File: src/rtl/pong_game_sequencer.sv
// Game-level sequencer for the tennis datapath: serve/rally/lost/game-over flow, move strobe, lives and score.
// Define PONG_SCORE_BCD_EN to report score as two packed BCD digits instead of saturating binary.
module pong_game_sequencer #(
    parameter int unsigned LIVES            = 3,
    parameter int unsigned SERVE_FRAMES     = 60,
    parameter int unsigned LOST_FRAMES      = 90,
    parameter int unsigned STEP_PERIOD_INIT = 131071,
    parameter int unsigned STEP_PERIOD_MIN  = 32767,
    parameter int unsigned STEP_DEC         = 8192,
    parameter int unsigned SPEEDUP_HITS     = 4
) (
    input  logic       reset,
    input  logic       pixelClock,
    input  logic       vSync,
    input  logic       startBtn,
    input  logic       pauseBtn,
    input  logic       ballHit,
    input  logic       ballMiss,
    output logic       moveStb,
    output logic       ballCenter,
    output logic [2:0] gameState,
    output logic [1:0] lives,
    output logic [7:0] score,
    output logic       gameOver
);

    typedef enum logic [2:0] {
        IDLE      = 3'd0,
        SERVE     = 3'd1,
        PLAY      = 3'd2,
        PAUSE     = 3'd3,
        LOST      = 3'd4,
        GAME_OVER = 3'd5
    } state_t;

    localparam logic [16:0] PERIOD_INIT = 17'(STEP_PERIOD_INIT);
    localparam logic [16:0] PERIOD_MIN  = 17'(STEP_PERIOD_MIN);
    localparam logic [16:0] PERIOD_DEC  = 17'(STEP_DEC);
    localparam logic [17:0] DEC_FLOOR   = 18'(STEP_PERIOD_MIN) + 18'(STEP_DEC);
    localparam logic [7:0]  SERVE_CNT   = 8'(SERVE_FRAMES);
    localparam logic [7:0]  LOST_CNT    = 8'(LOST_FRAMES);
    localparam logic [3:0]  HIT_CNT     = 4'(SPEEDUP_HITS);
    localparam logic [1:0]  LIVES_INIT  = 2'(LIVES);

    logic [1:0]  start_sync_q, start_sync_d;
    logic        start_prev_q, start_prev_d;
    logic [1:0]  pause_sync_q, pause_sync_d;
    logic        pause_prev_q, pause_prev_d;
    logic        vsync_prev_q, vsync_prev_d;
    state_t      state_q, state_d;
    logic        move_stb_q, move_stb_d;
    logic        ball_center_q, ball_center_d;
    logic [1:0]  lives_q, lives_d;
    logic [7:0]  score_q, score_d;
    logic        game_over_q, game_over_d;
    logic [16:0] step_period_q, step_period_d;
    logic [16:0] step_cnt_q, step_cnt_d;
    logic [7:0]  frame_cnt_q, frame_cnt_d;
    logic [3:0]  hit_cnt_q, hit_cnt_d;

    logic start_ev, pause_ev, frame_tick;
    logic new_game, step_run, step_wrap;

    function automatic logic [7:0] score_inc(input logic [7:0] s);
`ifdef PONG_SCORE_BCD_EN
        if (s == 8'h99) return s;
        if (s[3:0] == 4'd9) return {s[7:4] + 4'd1, 4'd0};
        return {s[7:4], s[3:0] + 4'd1};
`else
        return (s == 8'hFF) ? s : s + 8'd1;
`endif
    endfunction

    assign start_ev   = start_sync_q[1] & ~start_prev_q;
    assign pause_ev   = pause_sync_q[1] & ~pause_prev_q;
    assign frame_tick = vsync_prev_q & ~vSync;
    // cnt+1 >= period also recovers cleanly when a speed-up shrinks the period below the running count
    assign step_wrap  = ({1'b0, step_cnt_q} + 18'd1) >= {1'b0, step_period_q};

    always_comb begin
        start_sync_d  = {start_sync_q[0], startBtn};
        start_prev_d  = start_sync_q[1];
        pause_sync_d  = {pause_sync_q[0], pauseBtn};
        pause_prev_d  = pause_sync_q[1];
        vsync_prev_d  = vSync;
        state_d       = state_q;
        move_stb_d    = 1'b0;
        ball_center_d = 1'b0;
        lives_d       = lives_q;
        score_d       = score_q;
        step_period_d = step_period_q;
        step_cnt_d    = step_cnt_q;
        frame_cnt_d   = frame_cnt_q;
        hit_cnt_d     = hit_cnt_q;
        new_game      = 1'b0;
        step_run      = 1'b0;

        case (state_q)
            IDLE, GAME_OVER: begin
                if (start_ev) new_game = 1'b1;
            end
            SERVE: begin
                if (frame_tick) begin
                    if (frame_cnt_q + 8'd1 >= SERVE_CNT) begin
                        state_d     = PLAY;
                        frame_cnt_d = '0;
                        step_cnt_d  = '0;
                    end else begin
                        frame_cnt_d = frame_cnt_q + 8'd1;
                    end
                end
            end
            PLAY: begin
                // miss beats hit beats pause; leaving PLAY freezes the step counter
                if (ballMiss) begin
                    state_d = LOST;
                    if (lives_q != '0) lives_d = lives_q - 2'd1;
                end else if (pause_ev && !ballHit) begin
                    state_d = PAUSE;
                end else begin
                    step_run = 1'b1;
                    if (ballHit) begin
                        score_d = score_inc(score_q);
                        if (hit_cnt_q + 4'd1 >= HIT_CNT) begin
                            hit_cnt_d     = '0;
                            step_period_d = ({1'b0, step_period_q} >= DEC_FLOOR) ?
                                            step_period_q - PERIOD_DEC : PERIOD_MIN;
                        end else begin
                            hit_cnt_d = hit_cnt_q + 4'd1;
                        end
                    end
                end
            end
            PAUSE: begin
                if (pause_ev) state_d = PLAY;
            end
            LOST: begin
                if (lives_q == '0) begin
                    state_d = GAME_OVER;
                end else if (frame_tick) begin
                    if (frame_cnt_q + 8'd1 >= LOST_CNT) begin
                        state_d       = SERVE;
                        frame_cnt_d   = '0;
                        ball_center_d = 1'b1;
                    end else begin
                        frame_cnt_d = frame_cnt_q + 8'd1;
                    end
                end
            end
            default: state_d = IDLE;
        endcase

        if (step_run) begin
            if (step_wrap) begin
                move_stb_d = 1'b1;
                step_cnt_d = '0;
            end else begin
                step_cnt_d = step_cnt_q + 17'd1;
            end
        end

        if (new_game) begin
            state_d       = SERVE;
            lives_d       = LIVES_INIT;
            score_d       = '0;
            hit_cnt_d     = '0;
            step_period_d = PERIOD_INIT;
            frame_cnt_d   = '0;
            ball_center_d = 1'b1;
        end

        game_over_d = (state_d == GAME_OVER);
    end

    always_ff @(posedge pixelClock or posedge reset) begin
        if (reset) begin
            start_sync_q  <= '0;
            start_prev_q  <= 1'b0;
            pause_sync_q  <= '0;
            pause_prev_q  <= 1'b0;
            vsync_prev_q  <= 1'b0;
            state_q       <= IDLE;
            move_stb_q    <= 1'b0;
            ball_center_q <= 1'b0;
            lives_q       <= '0;
            score_q       <= '0;
            game_over_q   <= 1'b0;
            step_period_q <= PERIOD_INIT;
            step_cnt_q    <= '0;
            frame_cnt_q   <= '0;
            hit_cnt_q     <= '0;
        end else begin
            start_sync_q  <= start_sync_d;
            start_prev_q  <= start_prev_d;
            pause_sync_q  <= pause_sync_d;
            pause_prev_q  <= pause_prev_d;
            vsync_prev_q  <= vsync_prev_d;
            state_q       <= state_d;
            move_stb_q    <= move_stb_d;
            ball_center_q <= ball_center_d;
            lives_q       <= lives_d;
            score_q       <= score_d;
            game_over_q   <= game_over_d;
            step_period_q <= step_period_d;
            step_cnt_q    <= step_cnt_d;
            frame_cnt_q   <= frame_cnt_d;
            hit_cnt_q     <= hit_cnt_d;
        end
    end

    assign moveStb    = move_stb_q;
    assign ballCenter = ball_center_q;
    assign gameState  = state_q;
    assign lives      = lives_q;
    assign score      = score_q;
    assign gameOver   = game_over_q;

endmodule
File: config.mk
export PLATFORM = ihp-sg13g2
export DESIGN_NAME = pong_game_sequencer
export DESIGN_NICKNAME = d
export VERILOG_FILES = /design/src/rtl/pong_game_sequencer.sv
export SDC_FILE = /design/constraint.sdc
export NUM_CORES = 1
export LEC_CHECK = 0
export BUFFER_PORTS_ARGS = -buffer_cell sg13g2_buf_2
export CORE_AREA = 25 25 120 123
export DETAILED_ROUTE_END_ITERATION = 8
export DIE_AREA = 0 0 145 148
export PLACE_DENSITY_LB_ADDON = 0.05
export SYNTH_ARGS = -nofsm -noshare
export SYNTH_HDL_FRONTEND = slang
export SYNTH_SLANG_ARGS = --single-unit
File: constraint.sdc
create_clock -name pixelClock -period 5.1 [get_ports pixelClock]
set_input_delay 1.275 -clock pixelClock [delete_from_list [all_inputs] [get_ports pixelClock]]
set_output_delay 1.275 -clock pixelClock [all_outputs]
set_load 0.01 [all_outputs]
# Word-level counts from Yosys, hierarchy flattened
# Index checks and enable logic that the tools add are counted.
# word_totals
regBits	69
in_bits	7
elab_cells	124
# op_classes
reduce_logical	21
n_eq_ne	13
order_cmp	5
add_sub_neg	7
n_bitwise	6
muxes	57
# op_table
operator	count
$mux W17	12
$mux W8	12
$mux W3	9
$mux W4	6
$add A17 B1 Y18 const B	1
$ge A18 B17 Y1	1
$reduce_bool A2 Y1	9
$add A17 B1 Y17 const B	1
$ge A17 B16 Y1 const B	1
$sub A17 B14 Y17 const B	1
$add A8 B1 Y8 const B	2
$pmux W8 S2	1
$pmux W3 S5	1
$mux W1	12
$reduce_and A5 Y1	2
$eq A3 B3 Y1 const B	3
$ne A3 B3 Y1 const B	3
$eq A8 B8 Y1 const B	1
$ge A8 B6 Y1 const B	1
$ge A8 B7 Y1 const B	1
$mux W2	4
$reduce_and A4 Y1	2
$eq A3 B2 Y1 const B	2
$reduce_and A3 Y1	2
other kinds (14)	19

# Depth between registers and ports, before layout
# Gate-level depths: netlist of run 1.
# depth
word_depth	8
mapped_depth	12

# Worst setup path after synthesis of run 1
# No wires, ideal clock.
# synth_timing
path_kind	input to register
startpoint	in ballMiss
endpoint	reg step_cnt_q[16]
arrival_ns	2.235
setup_ns	0.125
path_slack_ns	2.740
required_ns	4.975
path_stages	7
path_cell_list	nor3_1 > nand2b_1 > and2_1 > buf_1 > buf_1 > a221oi_1 > o21ai_1
# synth_between
elab_chain_len	4
# synth_lines
element	line_no	text
start: declaration	18	input logic ballMiss,
$mux W1 *	115	if (ballMiss) begin
$mux W1 *	98	case (state_q)
$reduce_bool A2 Y1 (no source line)	n/a	
$reduce_and A3 Y1 (no source line)	n/a	
end signal: assignment	205	step_cnt_q <= step_cnt_d;
end: declaration	57	logic [16:0] step_cnt_q, step_cnt_d;
# Every way passes the cells marked *; elsewhere a longest branch is shown, timed or not.
# A chain may end at the register's enable or synchronous reset.

# Final worst setup path of run 1
# layout_timing
startpoint	in ballMiss
endpoint	reg score_q[4] (netlist: score[4])
# layout_between
elab_chain_len	2
# layout_lines
element	line_no	text
$ne A2 B1 Y1 (no source line)	n/a	
$reduce_and A5 Y1 (no source line)	n/a	
end signal: assignment	202	score_q <= score_d;
end: declaration	54	logic [7:0] score_q, score_d;
# Every way passes these cells.

==> results of run 1 <==
-- state kept, by name, indices dropped and copies added, names as in the netlist, 2 cells and up --
name           flops
step_cnt_q        17
score              8
frame_cnt_q        7
step_period_q      5
gameState          3
hit_cnt_q          2
lives              2
pause_sync_q       2
start_sync_q       2
-- cell usage in the layout (no fill, tap or decap), drive strengths merged, types with 11 or more instances in the layout --
cell    Yosys  routed
a21o       13      13
a21oi      17      17
a221oi     13      13
and2       11      11
and3       12      12
buf        10      49
dfrbpq     54      54
inv        14      16
nand2      40      40
nand2b     15      15
nand3      15      15
nand4      13      13
nor2       30      30
o21ai      37      37
-- Yosys cell counts --
| library cell | n |
|---|---|
| nor3_1 | 9 |
| nand2b_1 | 15 |
| and2_1 | 11 |
| nor2_1 | 28 |
| inv_2 | 1 |
| and3_1 | 12 |
| xnor2_1 | 7 |
| dfrbpq_1 | 54 |
| inv_1 | 13 |
| nor2b_2 | 1 |
| or3_1 | 2 |
| nand3_1 | 15 |
| buf_4 | 1 |
| a21o_1 | 13 |
| a221oi_1 | 13 |
| o21ai_1 | 37 |
| buf_1 | 7 |
| nand4_1 | 13 |
| xor2_1 | 6 |
| nand3b_1 | 4 |
| and4_2 | 2 |
| nor2b_1 | 4 |
| nor2_2 | 2 |
| mux2_1 | 2 |
| or2_1 | 9 |
| nor4_1 | 2 |
| or4_1 | 2 |
| buf_8 | 2 |
| and4_1 | 4 |
| a21oi_1 | 17 |
| a22oi_1 | 3 |
| nand2_1 | 40 |
-- worst max-delay path by stage --
stage | end | slack (ns) | depth (start not counted)
global placement | score[4] | 2.63 | 8
floorplan | ballCenter | 2.67 | 1
CTS | step_cnt_q[10] | 2.78 | 10
global route | step_cnt_q[15] | 2.53 | 10
detailed placement | score[4] | 2.54 | 8
finish | score[4] | 2.76 | 8
-- area by class of cell --
class / count / share of cell area [%]
flip-flops and latches: 54 / 44.8
multi-input cells: 273 / 45.9
repair buffers: 40 / 5.59
clock buffers: 9 / 2.21
inverters: 14 / 1.32
clock inverters: 2 / 0.184
-- metal layers --
layer | GRT usage, % | wire, um | share of wire [%]
Metal5 | 0 | 0 | 0
Metal2 | 16.3 | 5000 | 54
Metal3 | 8.63 | 3890 | 42
Metal4 | 0 | 435 | 4.7
-- cells by family after synthesis --
group,synth area share (%)
flops,47.7
xor+xnor,3.40
compound gates,15.8
mux,0.654
buf+inv,3.43
simple gates,29.0
-- power groups by stage --
stage / Sequential, mW / Clock [mW] / Combinational (mW)
after CTS: 0.623 / 0.161 / 0.0779
after detailed placement: 0.631 / 0 / 0.0774
after global placement: 0.630 / 0 / 0.0761
after global routing: 0.626 / 0.173 / 0.0871
final: 0.623 / 0.155 / 0.0777
after floorplan: 0.625 / 0 / 0.0584
-- through the flow --
stage | area, um2 | util [%]
3_3_place_gp | 5770 | 64.5
2_1_floorplan | 5550 | -
6_report | 5910 | 66.1
4_1_cts | 5910 | 66.1
3_5_place_dp | 5770 | 64.5
5_1_grt | 5910 | 66.1
==> flow_summary.yaml, run 1 <==
outcome:
  status: "completed"
critical_path:
  crit_buf_inv: 1
  end_kind: "register"
  crit_path_cell_trace: "buf_2 > nor3_1 > and2_1 > a21oi_1 > nor2_1 > nand3_1 > xor2_1 > nor2_1"
  r2r-start: "step_cnt_q[7]"
  r2r-end: "step_cnt_q[5]"
  reg2regPathDepth: 10
  r2r_slack_ns: 2.77
  cp.required_ns: 5.21
  critPathArrivalTime_ns: 2.45
  crit_fanout: 5
  crit_type: "in2reg"
  cp-start-kind: "input port"
  critPathLaunch: "ballMiss"
  crit_top_cell: "nor2_1"
  slowest_delay_ns: 0.29
  cp_top_family: "simple AND/OR/NAND/NOR gates"
  crit_path_top_delay_cell: "nor3_1"
logic_synthesis:
  yosysSeqAreaShare_pct: 47.7
  synth_fp_nets: 358
  netlist_area_um2: 5550
  synth_cell_types: 32
  syn_avg_cell_area_um2: 15.8
  syn_inst: 351
  synth_top_area_share_pct: 47.7
  synth_warnings: 1
  synthTopCellsByArea: "dfrbpq_1 48%, o21ai_1 6.0%, nand2_1 5.2%"
  ys_seq_elements: 54
  yosys.area.top_type: "dfrbpq_1"
hold_path:
  hp-start: "pause_sync_q[0]"
  min_path_cells: 0
  hp-class: "reg2reg"
  hold_end: "pause_sync_q[1]"
final_layout:
  diodes: 0
  instances_no_fill: 392
  syn_to_final_growth_pct: 6.47
  multiInputGateArea_um2: 2710
  seq_area_um2: 2650
  final_net_count: 399
  drive_gt1_share_pct: 9.44
  fillers: 459
placed_design:
  place_inst: 381
  pre_cts_ws_ns: 2.54
  port-buffer-count: 22
  globalplace.congestion: 0.483
  dp_hpwl_um: 6980
floorplan:
  io_pins: 23
  die_w_um: 145
  num_rows: 25
  n_tap_cell: 0
  fp.dieH_um: 148
  start_util_pct: 62.1
  dieArea_um2: 21500
  core_area_um2: 8940
global_routing:
  first_global_vias: 2548
  grt_start_max_net_pins: 9
  grt_use_total_pct: 6.00
  grt_pass1_wl_um: 15200
  antenna_found_initial: 0
  grt_overflow_total: 0
timing:
  final_max_slew_viol_count: 0
  finalWorstSetupSlack_ns: 2.76
  fin_crit_sh_pct: 45.8
  hold_ws_ns: 0.199
  min_period_ns: 2.34
  hold_viol_final: 0
  maxSlewHeadroom_pct: 84.0
  fin_setup_tns_ns: 0
  setup_viol: 0
  tightest_slew_ns: 0.402
  maxClockFrequency_mhz: 428
  drv_fanout: 0
  skew_ns: 0.00580
  rsz0062_at_grt: "false"
clocking:
  cts_hold_buf: 0
  cts_buffers: 9
  clkSlewWorstSetupHoldPaths_ns: 0.05
  post-cts-setup-buffer-count: 0
  cts.repair.resized: 0
  h-tree-depth: 3
  clk_latency_ns: 0.23
  clockBufferDepth: 2
  clock_sinks: 54
  cts_tree: "built"
  cts_root_buf: "buf_4"
route:
  wl_um: 9330
  vias: 2602
  dr.pass1.iters: 4
  ant_nets: 0
  drt_iter0_drc: 188
  drcViolationCount: 0
  viasPerCell: 6.64
  wl_per_cell_um: 23.8
power:
  power_frac_comb_pct: 9.1
  power_density_nw_per_um2: 145
  power_switching_mw: 0.159
  p_int_mw: 0.697
  total_power_mw: 0.856
  max-vdd-ir-drop_mv: 1.84
  seqPwrFrac_pct: 72.8
  leakage_nw: 213
  power.clock.fraction_pct: 18.1
  swShare_pct: 18.6
run:
  cap_violations: 0
Note: power is estimated with default switching activity, not from simulation.
==> run 2, diff against run 1 <==
--- a/config.mk
+++ b/config.mk
@@ -6,9 +6,9 @@
 export NUM_CORES = 1
 export LEC_CHECK = 0
 export BUFFER_PORTS_ARGS = -buffer_cell sg13g2_buf_2
-export CORE_AREA = 25 25 120 123
+export CORE_AREA = 25 25 128 131
 export DETAILED_ROUTE_END_ITERATION = 8
-export DIE_AREA = 0 0 145 148
+export DIE_AREA = 0 0 153 156
 export PLACE_DENSITY_LB_ADDON = 0.05
 export SYNTH_ARGS = -nofsm -noshare
 export SYNTH_HDL_FRONTEND = slang
==> constraint.sdc (replaced) <==
create_clock -name pixelClock -period 2 [get_ports pixelClock]
set_input_delay 0.5 -clock pixelClock [delete_from_list [all_inputs] [get_ports pixelClock]]
set_output_delay 0.5 -clock pixelClock [all_outputs]
set_load 0.01 [all_outputs]
==> run 2 against run 1 <==
- via count grew 4.9%
- wire length grew 7.8%
- utilization decreased by 7.1 points
- critical path depth is 4 higher
- first-iteration DRC count shrank 4.8%
- non-clock buffer count increased by 29
- cell area is 4.1% higher
- critical path type is now reg2reg
- highest routed layer is now Metal5
==> flow_summary.yaml, run 2 (same netlist as run 1, synthesis figures left out) <==
outcome:
  status: "completed"
power:
  leakage_nw: 293
  swShare_pct: 18.7
  power.clock.fraction_pct: 18.0
  power_switching_mw: 0.413
  total_power_mw: 2.20
  seqPwrFrac_pct: 72.1
  max-vdd-ir-drop_mv: 3.41
  power_density_nw_per_um2: 358
  p_int_mw: 1.79
  power_frac_comb_pct: 10.0
critical_path:
  cp.required_ns: 2.12
  crit_path_top_delay_cell: "a221oi_1"
  end_kind: "register"
  crit_buf_inv: 4
  crit_type: "reg2reg"
  crit_fanout: 5
  critPathLaunch: "step_cnt_q[10]"
  critPathArrivalTime_ns: 2.01
  cp-start-kind: "register"
  cp_top_family: "simple AND/OR/NAND/NOR gates"
  slowest_delay_ns: 0.25
  crit_path_cell_trace: "and4_2 > and4_1 > nand3b_1 > nand4_1 > buf_2 > buf_1 > nand4_1 > a221oi_1 > inv_2 > buf_4 > a221oi_1 > a21o_1"
  r2r-start: "step_cnt_q[10]"
clocking:
  clockBufferDepth: 2
  cts_tree: "built"
  cts_buffers: 9
  clock_sinks: 54
  cts_root_buf: "buf_4"
  h-tree-depth: 3
  clkSlewWorstSetupHoldPaths_ns: 0.05
  clk_latency_ns: 0.23
  cts_hold_buf: 0
route:
  wl_per_cell_um: 23.9
  wl_um: 10100
  viasPerCell: 6.48
  ant_nets: 0
  vias: 2729
  drcViolationCount: 0
  drt_iter0_drc: 179
  dr.pass1.iters: 4
global_routing:
  antenna_found_initial: 0
  grt_pass1_wl_um: 16200
  first_global_vias: 2726
  grt_start_max_net_pins: 9
  grt_overflow_total: 0
  grt_use_total_pct: 5.83
final_layout:
  final_common_cell: "dfrbpq_1"
  fillers: 574
  largest-register: "step_cnt_q"
  largest_reg_flops: 17
  diodes: 0
  syn_to_final_growth_pct: 10.9
  final_net_count: 428
  final_core_util_pct: 59.0
  mostFrequentLayoutCells: "50 x dfrbpq_1, 42 x buf_1, 40 x nand2_1"
  drive_gt1_share_pct: 11.2
timing:
  maxSlewHeadroom_pct: 89.2
  setup_viol: 0
  fin_crit_sh_pct: 94.1
  hold_viol_final: 0
  hold_ws_ns: 0.197
  drv_fanout: 0
  skew_ns: 0.00674
  tightest_slew_ns: 0.272
  maxClockFrequency_mhz: 531
  final_max_slew_viol_count: 0
  min_period_ns: 1.88
floorplan:
  fp.dieH_um: 156
  die_w_um: 153
  core_area_um2: 10400
  num_rows: 27
  dieArea_um2: 23900
  n_tap_cell: 0
  io_pins: 23
  start_util_pct: 53.2
placed_design:
  dp_hpwl_um: 7840
  globalplace.congestion: 0.498
  port-buffer-count: 22
hold_path:
  hp-start: "start_sync_q[0]"
  hp-class: "reg2reg"
run:
  cap_violations: 0
-- run 2: final cells by class --
class                      count  area (um2)  area share (%)
inverter                      14        78.0            1.27
clock inverter                 2        10.9           0.177
timing repair buffer          69         566            9.20
multi-input combinational    273        2710            44.1
sequential                    54        2650            43.1
clock buffer                   9         131            2.12
-- run 2: power by group through the flow --
stage	sequential, mW	combinational [mW]	clock, mW
2_1_floorplan	1.59	0.149	0
3_3_place_gp	1.60	0.212	0
3_5_place_dp	1.61	0.213	0
4_1_cts	1.59	0.215	0.415
5_1_grt	1.60	0.248	0.453
6_report	1.59	0.220	0.396
-- run 2: layer usage --
layer / track usage (%) / up-vias / wire (um) / share of wire [%]
Metal1: - / 1437 / - / -
Metal2: 15.8 / 1229 / 5620 / 56
Metal3: 8.38 / 61 / 4080 / 41
Metal4: 0.116 / 2 / 352 / 3.5
Metal5: 0 / - / 3 / 0.030
-- run 2: timing repair --
action                                  CTS  global route
endpoints found under the setup margin    0            17
hold endpoints to repair                  0             0
setup buffers                             0             6
resized for setup                         0             5
-- run 2: metrics by stage --
step	setup TNS, ns	instance area [um2]	setup WS (ns)	cells
2_1_floorplan	0	5550	0.263	351
3_3_place_gp	0	5960	0.114	404
3_5_place_dp	0	5960	0.0326	404
4_1_cts	0	6100	0.0113	415
5_1_grt	-0.00357	6150	-0.00357	421
6_report	0	6150	0.117	421
-- run 2: path summary, 6_finish.rpt --
check	endpoint	slack (ns)	cells after the start
worst max-delay path	step_cnt_q[11]	0.12	12
worst min-delay path	start_sync_q[1]	0.20	0
worst max register to register	step_cnt_q[11]	0.12	12
worst min register to register	start_sync_q[1]	0.20	0
max in group asynchronous	step_period_q[13]	0.92	4
min in group asynchronous	frame_cnt_q[2]	0.64	2
-- run 2: worst reg2reg max path, delay by kind of cell, from the launching register on --
kind	cells	stage delay [ns]
AOI/OAI and AO/OA	3	0.51
buffers and inverters	4	0.39
DFF	1	0.21
and+or+nand+nor	5	0.67
==> run 3, diff against run 2 <==
--- a/config.mk
+++ b/config.mk
@@ -6,9 +6,9 @@
 export NUM_CORES = 1
 export LEC_CHECK = 0
 export BUFFER_PORTS_ARGS = -buffer_cell sg13g2_buf_2
-export CORE_AREA = 25 25 128 131
+export CORE_AREA = 25 25 120 123
 export DETAILED_ROUTE_END_ITERATION = 8
-export DIE_AREA = 0 0 153 156
+export DIE_AREA = 0 0 145 148
 export PLACE_DENSITY_LB_ADDON = 0.05
 export SYNTH_ARGS = -nofsm -noshare
 export SYNTH_HDL_FRONTEND = slang
==> constraint.sdc (replaced) <==
create_clock -name pixelClock -period 2.36 [get_ports pixelClock]
set_input_delay 0.59 -clock pixelClock [delete_from_list [all_inputs] [get_ports pixelClock]]
set_output_delay 0.59 -clock pixelClock [all_outputs]
set_load 0.01 [all_outputs]
==> run 3 against run 2 <==
- global-route usage up 0.35 points
- sequential share of layout area up 1.5 points
- first-iteration DRC count up 13%
- wire length down 7.7%
- die area down 10%
- total power down 16%
- clock skew down 0.0021 ns
- hold slack better by 0.0015 ns
- critical path type unchanged
==> flow_summary.yaml, run 3 (same netlist as run 1, synthesis figures left out) <==
outcome:
  status: "completed"
power:
  power.clock.fraction_pct: 18.0
  p_int_mw: 1.51
  swShare_pct: 18.6
  power_density_nw_per_um2: 312
  leakage_nw: 214
  max-vdd-ir-drop_mv: 2.99
  seqPwrFrac_pct: 72.7
  total_power_mw: 1.85
  power_switching_mw: 0.344
  power_frac_comb_pct: 9.2
timing:
  drv_fanout: 0
  setup_viol: 0
  fin_setup_tns_ns: 0
  maxClockFrequency_mhz: 468
  rsz0062_at_grt: "false"
  maxSlewHeadroom_pct: 86.8
  skew_ns: 0.00460
  hold_viol_final: 0
  min_period_ns: 2.13
  fin_crit_sh_pct: 90.4
  final_max_slew_viol_count: 0
  tightest_slew_ns: 0.330
run:
  cap_violations: 0
critical_path:
  cp-start-kind: "register"
  cp.required_ns: 2.48
  crit_fanout: 8
  critPathArrivalTime_ns: 2.25
  crit_type: "reg2reg"
  end_kind: "register"
route:
  ant_nets: 0
  metal4WireLength_um: 407
  wl_per_cell_um: 23.6
  top_layer_used: "Metal4"
  viasPerCell: 6.75
  drt_iter0_drc: 202
  wl_um: 9280
  drcViolationCount: 0
  metal3_length_um: 3960
  metal2Wirelength_um: 4920
  dr.pass1.iters: 5
  vias: 2658
global_routing:
  antenna_found_initial: 0
  first_global_vias: 2688
  grt_use_total_pct: 6.18
  grt_overflow_total: 0
  grt_start_max_net_pins: 9
  grt_pass1_wl_um: 15700
clocking:
  cts.repair.resized: 0
  cts_tree: "built"
  post-cts-setup-buffer-count: 0
  clock_sinks: 54
  h-tree-depth: 3
  clockBufferDepth: 2
  cts_buffers: 9
  clkSlewWorstSetupHoldPaths_ns: 0.05
  cts_hold_buf: 0
  cts_root_buf: "buf_4"
  clk_latency_ns: 0.23
hold_path:
  hp-class: "reg2reg"
final_layout:
  largest-register: "step_cnt_q"
  final_core_util_pct: 66.3
  fin_area_um2: 5920
  syn_to_final_growth_pct: 6.77
  drive_gt1_share_pct: 9.64
  instances_no_fill: 394
  diodes: 0
  largest_reg_flops: 17
  final_common_cell: "dfrbpq_1"
  mostFrequentLayoutCells: "54 x dfrbpq_1, 40 x nand2_1, 37 x o21ai_1"
  final_net_count: 401
floorplan:
  core_area_um2: 8940
  dieArea_um2: 21500
  die_w_um: 145
  num_rows: 25
  start_util_pct: 62.1
  fp.dieH_um: 148
  n_tap_cell: 0
  io_pins: 23
placed_design:
  dp_hpwl_um: 7110
  port-buffer-count: 22
  place_inst: 383
  globalplace.congestion: 0.476
  dpl-instance-area_um2: 5780
==> run 3: cell count changes in the layout (fill, tap and decap cells not counted), sizes merged <==
cell / previous run / this run
buf: 78 / 51
==> run 3: per-stage QoR <==
stage          worst slack [ns]  hold slack, ns
2_1_floorplan             0.616           0.184
3_3_place_gp              0.383           0.184
3_5_place_dp              0.291           0.186
4_1_cts                   0.276           0.200
5_1_grt                  0.0578           0.206
6_report                  0.226           0.198
==> run 3: routing by layer <==
metal,vias to the layer above,GRT usage [%]
Metal1,1381,-
Metal2,1200,16.3
Metal3,77,9.34
Metal4,0,0
Metal5,-,0
==> run 3: area by class of cell <==
class / instances / area, um2
Timing Repair Buffer: 42 / 347
Clock buffer: 9 / 131
Sequential cell: 54 / 2650
Fill cell: 455 / 3010
Clock inverter: 2 / 10.9
Inverter: 14 / 78.0
Multi-Input combinational cell: 273 / 2710
==> run 3: final timing paths <==
path                                   end            start  cells past startpoint  slack [ns]
setup / recovery            step_cnt_q[12]    step_cnt_q[7]                     10        0.23
hold / removal             start_sync_q[1]  start_sync_q[0]                      0        0.20
setup reg to reg            step_cnt_q[12]    step_cnt_q[7]                     10        0.23
hold reg to reg            start_sync_q[1]  start_sync_q[0]                      0        0.20
max in group asynchronous         lives[0]            reset                      4        1.14
min in group asynchronous         score[1]            reset                      2        0.72
==> run 3: power groups by stage <==
stage | Combinational, mW | Clock (mW) | Sequential, mW
after floorplan | 0.126 | 0 | 1.35
after global placement | 0.166 | 0 | 1.36
after detailed placement | 0.169 | 0 | 1.36
after CTS | 0.169 | 0.345 | 1.34
after global routing | 0.191 | 0.377 | 1.35
final | 0.171 | 0.334 | 1.35
==> run 3: critical path, stage by stage, from the launching register on <==
cell and delay, ns:
dfrbpq_1 0.26, and4_2 0.24, nand4_1 0.18, o21ai_1 0.17
nand4_1 0.27, nand4_1 0.12, nand3_1 0.15, a22oi_1 0.22
buf_1 0.19, a221oi_1 0.11, a21o_1 0.12
